$ cat src/rtl/general_group_sequencer_if.sv
// Bus between the instruction decoder / core and the general-group sequencer.
//
// master : decoder/core side; drives phase strobes, opcode, interrupt lines
//          and acknowledge, and observes the sequencer outputs.
// slave  : the sequencer itself.
//
// Signals
//   execute, commit    phase strobes (commit marks the instruction boundary)
//   instruction_op     general-group opcode, valid with the strobes
//   irq, irq_mask      level interrupt requests and per-line enables
//   int_ack            core accepts int_req (1-cycle pulse)
//   eix, dix, retix    1-cycle strobes, cycle after execute
//   haltx              1-cycle strobe, cycle after commit of HALT
//   ie                 interrupt-enable flag
//   int_req            interrupt request to the core
//   int_vector         winning interrupt line
//   halted             sequencer is in the HALTED state
//   wake               1-cycle strobe on HALTED->RUN
//   stack_err          sticky: RETI executed with an empty IE stack
interface general_group_sequencer_if #(
    parameter int OP_W    = 4,
    parameter int NUM_IRQ = 4,
    parameter int VEC_W   = (NUM_IRQ > 1) ? $clog2(NUM_IRQ) : 1
);
    logic               execute;
    logic               commit;
    logic [OP_W-1:0]    instruction_op;
    logic [NUM_IRQ-1:0] irq;
    logic [NUM_IRQ-1:0] irq_mask;
    logic               int_ack;
    logic               eix;
    logic               dix;
    logic               retix;
    logic               haltx;
    logic               ie;
    logic               int_req;
    logic [VEC_W-1:0]   int_vector;
    logic               halted;
    logic               wake;
    logic               stack_err;

    modport master (
        output execute, commit, instruction_op, irq, irq_mask, int_ack,
        input  eix, dix, retix, haltx, ie, int_req, int_vector, halted, wake, stack_err
    );

    modport slave (
        input  execute, commit, instruction_op, irq, irq_mask, int_ack,
        output eix, dix, retix, haltx, ie, int_req, int_vector, halted, wake, stack_err
    );
endinterface

$ cat src/rtl/general_group_sequencer.sv
// General-group control unit. Decodes HALT/EI/DI/RETI, issues phase-aligned
// strobes, owns the interrupt-enable flag (with a one-instruction EI shadow),
// prioritised pending interrupts, a nested IE save stack and a RUN/HALTED
// state machine that wakes on any enabled interrupt line.
//
// Ports
//   clk   system clock, rising edge
//   rst   asynchronous, active-high reset
//   bus   general_group_sequencer_if.slave (see interface header)
module general_group_sequencer #(
    parameter int OP_W       = 4,
    parameter int OP_HALT    = 0,
    parameter int OP_EI      = 1,
    parameter int OP_DI      = 2,
    parameter int OP_RETI    = 3,
    parameter int NUM_IRQ    = 4,
    parameter int NEST_DEPTH = 4
) (
    input  logic                      clk,
    input  logic                      rst,
    general_group_sequencer_if.slave  bus
);
    localparam int VEC_W   = (NUM_IRQ > 1) ? $clog2(NUM_IRQ) : 1;
    localparam int DEPTH_W = $clog2(NEST_DEPTH + 1);
    // Power-of-two storage so any depth-counter value is a legal index.
    localparam int STK_N   = 1 << DEPTH_W;

    localparam logic [0:0] ST_RUN    = 1'b0;
    localparam logic [0:0] ST_HALTED = 1'b1;

    logic [0:0]         state;
    logic               ie;
    logic               shadow;
    logic               int_req;
    logic [VEC_W-1:0]   int_vector;
    logic               stack_err;
    logic               eix_p1, dix_p1, retix_p1, haltx_p1, wake_p1;
    logic [NUM_IRQ-1:0] pend;
    logic [DEPTH_W-1:0] depth;
    logic               stack [STK_N];

    logic               dec_ei, dec_di, dec_reti, dec_halt;
    logic [NUM_IRQ-1:0] irq_live, eligible, ack_clr;
    logic [VEC_W-1:0]   win_vec;
    logic               win_any;
    logic               stack_empty, stack_full;
    logic [DEPTH_W-1:0] top_idx, push_idx, depth_nxt;
    logic               pop_val, push_val;
    logic               ack_ok, req_cond;

    // Opcode decode; unknown opcodes leave every flag low.
    always_comb begin
        dec_ei   = 1'b0;
        dec_di   = 1'b0;
        dec_reti = 1'b0;
        dec_halt = 1'b0;
        if (bus.execute) begin
            if (bus.instruction_op == OP_W'(OP_EI))        dec_ei   = 1'b1;
            else if (bus.instruction_op == OP_W'(OP_DI))   dec_di   = 1'b1;
            else if (bus.instruction_op == OP_W'(OP_RETI)) dec_reti = 1'b1;
        end
        if (bus.commit && (bus.instruction_op == OP_W'(OP_HALT))) dec_halt = 1'b1;
    end

    assign irq_live = bus.irq & bus.irq_mask;
    assign eligible = pend & bus.irq_mask;

    // Lowest-index eligible line wins: scan downwards so the last hit is lowest.
    always_comb begin
        win_vec = '0;
        win_any = 1'b0;
        for (int i = NUM_IRQ - 1; i >= 0; i--) begin
            if (eligible[i]) begin
                win_vec = VEC_W'(i);
                win_any = 1'b1;
            end
        end
    end

    assign stack_empty = (depth == '0);
    assign stack_full  = (depth == DEPTH_W'(NEST_DEPTH));
    assign top_idx     = depth - DEPTH_W'(1);
    // Popping an empty stack yields IE=1 (and flags the error).
    assign pop_val     = stack_empty ? 1'b1 : stack[top_idx];
    assign ack_ok      = bus.int_ack & int_req;
    assign req_cond    = ie & ~shadow & win_any & ~stack_full;
    assign ack_clr     = ack_ok ? (NUM_IRQ'(1) << int_vector) : '0;

    // Stack pointer update. ACK together with RETI is a pop followed by a push
    // of the popped value, so a non-empty stack keeps its depth and top entry.
    always_comb begin
        push_idx  = depth;
        push_val  = ie;
        depth_nxt = depth;
        if (ack_ok && dec_reti) begin
            push_idx  = stack_empty ? '0 : top_idx;
            push_val  = pop_val;
            depth_nxt = stack_empty ? DEPTH_W'(1) : depth;
        end else if (ack_ok) begin
            depth_nxt = depth + DEPTH_W'(1);
        end else if (dec_reti && !stack_empty) begin
            depth_nxt = top_idx;
        end
    end

    // Stack contents carry no reset; depth alone defines validity.
    always_ff @(posedge clk) begin
        if (ack_ok) stack[push_idx] <= push_val;
    end

    // Control state, strobes and interrupt request
    always_ff @(posedge clk or posedge rst) begin
        if (rst) begin
            state      <= ST_RUN;
            ie         <= 1'b0;
            shadow     <= 1'b0;
            int_req    <= 1'b0;
            int_vector <= '0;
            stack_err  <= 1'b0;
            pend       <= '0;
            depth      <= '0;
            eix_p1     <= 1'b0;
            dix_p1     <= 1'b0;
            retix_p1   <= 1'b0;
            haltx_p1   <= 1'b0;
            wake_p1    <= 1'b0;
        end else begin
            eix_p1   <= dec_ei;
            dix_p1   <= dec_di;
            retix_p1 <= dec_reti;
            haltx_p1 <= dec_halt;

            // An accepted interrupt always leaves IE clear, whatever else executes.
            if (ack_ok)        ie <= 1'b0;
            else if (dec_reti) ie <= pop_val;
            else if (dec_ei)   ie <= 1'b1;
            else if (dec_di)   ie <= 1'b0;

            if (dec_ei && !ack_ok) shadow <= 1'b1;
            else if (bus.commit)   shadow <= 1'b0;

            if (dec_reti && stack_empty) stack_err <= 1'b1;

            depth <= depth_nxt;
            pend  <= (pend | irq_live) & ~ack_clr;

            int_req <= ack_ok ? 1'b0 : req_cond;
            // Freeze the vector while a request is outstanding.
            if (!int_req || ack_ok) int_vector <= win_vec;

            wake_p1 <= 1'b0;
            if (state == ST_RUN) begin
                if (dec_halt) state <= ST_HALTED;
            end else if (|irq_live) begin
                state   <= ST_RUN;
                wake_p1 <= 1'b1;
            end
        end
    end

    assign bus.eix        = eix_p1;
    assign bus.dix        = dix_p1;
    assign bus.retix      = retix_p1;
    assign bus.haltx      = haltx_p1;
    assign bus.ie         = ie;
    assign bus.int_req    = int_req;
    assign bus.int_vector = int_vector;
    assign bus.halted     = (state == ST_HALTED);
    assign bus.wake       = wake_p1;
    assign bus.stack_err  = stack_err;
endmodule

$ cat src/flat_wrapper.sv
// flat-port wrapper written by rule: the top's interface ports become plain ports
module general_group_sequencer_flat 
#(
    parameter int OP_W       = 4,
    parameter int OP_HALT    = 0,
    parameter int OP_EI      = 1,
    parameter int OP_DI      = 2,
    parameter int OP_RETI    = 3,
    parameter int NUM_IRQ    = 4,
    parameter int NEST_DEPTH = 4
)
  (clk, rst, bus_execute, bus_commit, bus_instruction_op, bus_irq, bus_irq_mask, bus_int_ack, bus_eix, bus_dix, bus_retix, bus_haltx, bus_ie, bus_int_req, bus_int_vector, bus_halted, bus_wake, bus_stack_err);
  general_group_sequencer_if #(.OP_W(OP_W), .NUM_IRQ(NUM_IRQ), .VEC_W((2))) bus_i ();
  input  logic clk;
  input  logic rst;
  input wire logic [$bits(bus_i.execute)-1:0] bus_execute;
  input wire logic [$bits(bus_i.commit)-1:0] bus_commit;
  input wire logic [$bits(bus_i.instruction_op)-1:0] bus_instruction_op;
  input wire logic [$bits(bus_i.irq)-1:0] bus_irq;
  input wire logic [$bits(bus_i.irq_mask)-1:0] bus_irq_mask;
  input wire logic [$bits(bus_i.int_ack)-1:0] bus_int_ack;
  output wire logic [$bits(bus_i.eix)-1:0] bus_eix;
  output wire logic [$bits(bus_i.dix)-1:0] bus_dix;
  output wire logic [$bits(bus_i.retix)-1:0] bus_retix;
  output wire logic [$bits(bus_i.haltx)-1:0] bus_haltx;
  output wire logic [$bits(bus_i.ie)-1:0] bus_ie;
  output wire logic [$bits(bus_i.int_req)-1:0] bus_int_req;
  output wire logic [$bits(bus_i.int_vector)-1:0] bus_int_vector;
  output wire logic [$bits(bus_i.halted)-1:0] bus_halted;
  output wire logic [$bits(bus_i.wake)-1:0] bus_wake;
  output wire logic [$bits(bus_i.stack_err)-1:0] bus_stack_err;
  assign bus_i.execute = bus_execute;
  assign bus_i.commit = bus_commit;
  assign bus_i.instruction_op = bus_instruction_op;
  assign bus_i.irq = bus_irq;
  assign bus_i.irq_mask = bus_irq_mask;
  assign bus_i.int_ack = bus_int_ack;
  assign bus_eix = bus_i.eix;
  assign bus_dix = bus_i.dix;
  assign bus_retix = bus_i.retix;
  assign bus_haltx = bus_i.haltx;
  assign bus_ie = bus_i.ie;
  assign bus_int_req = bus_i.int_req;
  assign bus_int_vector = bus_i.int_vector;
  assign bus_halted = bus_i.halted;
  assign bus_wake = bus_i.wake;
  assign bus_stack_err = bus_i.stack_err;
  general_group_sequencer #(.OP_W(OP_W), .OP_HALT(OP_HALT), .OP_EI(OP_EI), .OP_DI(OP_DI), .OP_RETI(OP_RETI), .NUM_IRQ(NUM_IRQ), .NEST_DEPTH(NEST_DEPTH)) u_core (.clk(clk), .rst(rst), .bus(bus_i));
endmodule
$ cat config.mk
export PLATFORM = asap7
export DESIGN_NAME = general_group_sequencer_flat
export DESIGN_NICKNAME = d
export VERILOG_FILES = /design/src/rtl/general_group_sequencer_if.sv /design/src/rtl/general_group_sequencer.sv /design/src/flat_wrapper.sv
export SDC_FILE = /design/constraint.sdc
export NUM_CORES = 1
export LEC_CHECK = 0
export ABC_CLOCK_PERIOD_IN_PS = 344
export BUFFER_PORTS_ARGS = -buffer_cell BUFx2_ASAP7_75t_R
export CAP_MARGIN = 15
export CORE_MARGIN = 1
export CORE_UTILIZATION = 35
export CORNER = WC
export DETAILED_ROUTE_END_ITERATION = 8
export PLACE_DENSITY_LB_ADDON = 0.08
export SLEW_MARGIN = 10
export SYNTH_ARGS = -nofsm -noshare
export SYNTH_HDL_FRONTEND = slang
export SYNTH_SLANG_ARGS = --single-unit
$ cat constraint.sdc
# times in ps, capacitances in fF
create_clock -name clk -period 344 [get_ports clk]
set_input_delay 51.6 -clock clk [delete_from_list [all_inputs] [get_ports clk]]
set_output_delay 51.6 -clock clk [all_outputs]
set_load 5 [all_outputs]
==> Implementation_results.wiki <==
{| class="wikitable"
! Metric !! Value
|-
| Post-layout worst setup margin || -22.48 ps
|-
| Height of the die || roughly 10 µm
|-
| Startpoint-to-endpoint class of the critical path || reg2reg
|-
| Maximum clock skew at final layout || around 8 ps
|-
| Outcome || finished with violations
|-
| Number of buffers on the longest clock path || 2
|-
| Critical path, cell by cell || BUFx3, INVx3, BUFx6f, NAND2x1, AO32x1, OA31x2, OA21x2
|-
| Number of max-slew violations in the final report || 0
|-
| Hold Path Depth || 3
|-
| Leading register cell type out of synthesis || DFFASRHQNx1
|-
| Highest achievable clock rate || 2729 MHz
|-
| First element of the critical path || u_core.depth[1]
|-
| Estimated wirelength of the detail-placed design || 386.7 µm
|-
| Htree depth || 1
|-
| Setup slack, reg-to-reg || -22 ps
|-
| Routed M4 length || roughly 34 µm
|-
| Vias || between 1,500 and 2,000
|-
| Max transition margin || between 20% and 30%
|-
| Share of post-route cells with drive strength above 1 || a little over two fifths
|-
| Number of diodes || 0
|-
| Most common cell after layout, fill and taps aside || BUFx2
|-
| Required time at the worst-slack endpoint || 400 ps
|-
| Final Cell Area || approximately 30 µm²
|-
| DR WL M3 || roughly 230 µm
|-
| Critical path capture point type || flip-flop
|-
| Fin nets || between 200 and 300
|-
| Vias in the first global route || approximately 1,700
|-
| Initial Util || between 30% and 40%
|-
| Weighted congestion reported at the end of routability-driven placement || between 0.5 and 0.6
|-
| Number of cells produced by synthesis || roughly 170
|-
| Global routing usage summed across all routing layers || ~6.2%
|-
| Power per cell area || approximately 12,000 nW/µm²
|-
| Final setup vio count || 8
|-
| Number of synthesized register bits || 26
|-
| Final worst-path cycle share || 106.5%
|-
| Num Clock Sinks || 26
|-
| Area of placed instances || 28.56 µm²
|-
| Worst Setup Slack post-DPL || -17.93 ps
|-
| Worst hold slack after final layout || 13.39 ps
|-
| Clock tree from TritonCTS || built
|-
| Startpoint types || flip-flop
|-
| Violated checks || negative setup slack
|-
| Residual antenna-violating net count after detailed routing || 0
|-
| Highest cell delay on the worst timing path || ~110 ps
|-
| Fill cell count || roughly 340
|-
| Async SR Flop Fraction || between 70 and 80%
|-
| Mapped cell area || 22.41 µm²
|-
| Total congestion overflow after global routing || 0
|-
| I/O pins || 28
|-
| Commonest cells after routing, fill and taps aside || BUFx2, INVx1, DFFASRHQNx1, TIEHIx1, AO21x1
|-
| Floorplan Core Area || around 62 µm²
|-
| Final-report hold violation count || 0
|-
| Unrepaired setup endpoints after global routing || true
|-
| Area growth, synth to finish || 33.77%
|-
| Post-layout utilization of the core || about 48%
|-
| Largest net degree at the start of global routing || 20
|-
| Clock network latency to the later pin of the worst-skew pair || 76 ps
|-
| Global-route wire length before repair || 786 µm
|-
| Min-delay worst type || in2reg
|-
| Post-layout minimum cycle time || around 370 ps
|-
| Number of design rule violations left after detail routing || 0
|-
| Critical Path Slowest Stage Cell || DFFASRHQNx1
|-
| Routed Wire Length || 474 µm
|-
| Number of synthesis warnings || 1
|-
| Unique cell type count in the Yosys netlist || 40
|-
| Arrival time reported for the critical path endpoint || 423 ps
|-
| Number of vias per cell after detailed routing || 5.806
|-
| CTS clk-pin slew, worst paths || between 60 and 70 ps
|-
| Launch instance of the worst register-to-register path || u_core.depth[1]
|-
| Pin slew with the least headroom to its limit || 251.6 ps
|-
| Static leakage || 315.9 nW
|-
| Max-capacitance violation count || 0
|-
| Chip width || around 10 µm
|-
| Number of search-and-repair iterations in the first detailed-routing pass || 3
|-
| Seq/Total Area, Yosys || 41.25%
|-
| Critical register-to-register path endpoint || u_core.stack[4]
|-
| Top fanout value on the critical path || 7
|-
| Total number of placement rows || 29
|-
| VDD IR-drop max || approximately 0.003 V
|-
| DRT iter0 DRCs || 23
|-
| Mean routed wirelength per cell || between 1.5 and 2 µm
|-
| Number of non-filler instances in the completed layout || just over 300
|-
| Post-Syn Area per Cell || between 0.1 and 0.15 µm²
|-
| Last element of the critical path || u_core.stack[4]
|-
| Die Area || 100.0 µm²
|-
| Post-Place Cells || just under 300
|-
| M2 layer wirelength in the final routing || about 190 µm
|-
| Root Driver || BUFx2
|-
| Number of port buffers || 27
|-
| TritonCTS Buffers || 3
|-
| Path depth of the worst reg2reg path || 7
|}
-- per-stage QoR --
| stage | setup TNS, ps | power, mW |
|---|---|---|
| final | -152.2 | 0.3498 |
| after global routing | -264.0 | 0.3641 |
| after CTS | -154.4 | 0.3448 |
| after detailed placement | -120.6 | 0.2974 |
| after global placement | -98.52 | 0.2968 |
| after floorplan | -46.34 | 0.2490 |
-- area by class of cell --
cell class | instances | area, µm² | area share, %
Multi-Input combinational cell | 105 | 11.12 | 37.11
Sequential cell | 26 | 9.244 | 30.84
Timing Repair Buffer | 66 | 5.234 | 17.46
Tap cell | 58 | 1.691 | 5.642
Inverter | 31 | 1.458 | 4.864
Tie cell | 19 | 0.8311 | 2.772
Clock buffer | 4 | 0.3937 | 1.313
-- flip-flops by register name (all words and copies together), names as in the netlist, 2 cells and up --
register / count
u_core.depth: 3
u_core.pend: 4
u_core.stack: 7
u_core.bus.int_vector: 2
-- worst max-delay path: cells and delay by family (launching register included) --
family / cells / cell delay, ps
AND/OR/NAND/NOR: 1 / 14
flip-flops: 1 / 112
AO/OA/AOI/OAI: 3 / 142
buffers and inverters: 3 / 76
-- how the worst min path moves through the flow --
stage                                startpoint          endpoint
final                     bus_instruction_op[1]    u_core.bus.eix
after global routing      bus_instruction_op[1]    u_core.bus.eix
after CTS                 bus_instruction_op[1]    u_core.bus.eix
after detailed placement             bus_commit  u_core.bus.haltx
after global placement               bus_commit  u_core.bus.haltx
after floorplan           bus_instruction_op[1]    u_core.bus.eix
-- layer usage --
layer  up-vias  global-route usage (%)  share of wire (%)
M7           -                       0                  0
M6           0                       0                  0
M5           0                   1.799                3.4
M4          21                   1.602                7.2
M3          75                   12.41                 49
M2         977                   14.01                 41
M1         721                       -                  -
-- synthesized netlist by cell type, types with 2 or more instances --
cell type	n	area, µm²
AOI21x1	3	0.3499
INVx1	29	1.268
AO32x1	5	0.5832
AO21x1	18	1.575
OA211x2	3	0.3499
OR3x1	6	0.5249
AND5x1	2	0.2333
NAND2x1	14	1.225
NOR2x1	7	0.6124
NOR3x1	2	0.3208
OA21x2	7	0.7144
OA31x2	2	0.4374
AND3x1	6	0.5249
DFFASRHQNx1	19	7.203
BUFx2	3	0.2187
AND2x2	10	0.8748
DFFHQNx1	7	2.041
AO21x2	2	0.2041
OR4x1	3	0.3062
-- what timing repair did --
action,4_1_cts,5_1_grt
setup buffers,4,7
hold endpoints to repair,2,0
resized for setup,7,3
setup endpoints to repair,9,13
pin swaps,5,3
hold buffers,1,0
-- logic make-up (layout without fill, tap and decap cells) --
group / after synthesis / in the layout / share of synthesized area (%)
AO/OA/AOI/OAI: 49 / 49 / 25.31
other: 1 / 19 / 0.1952
XOR/XNOR: 1 / 1 / 0.7157
buffers and inverters: 37 / 101 / 9.434
flip-flops: 26 / 26 / 41.25
AND/OR/NAND/NOR: 55 / 55 / 23.10
-- power by group --
group	switching, mW	leakage (nW)	internal (mW)
clock network	0.0209	6.13	0.0147
logic	0.0957	245	0.105
registers	0.0157	64.7	0.0979
No activity file was read; power rests on OpenSTA's default activity.
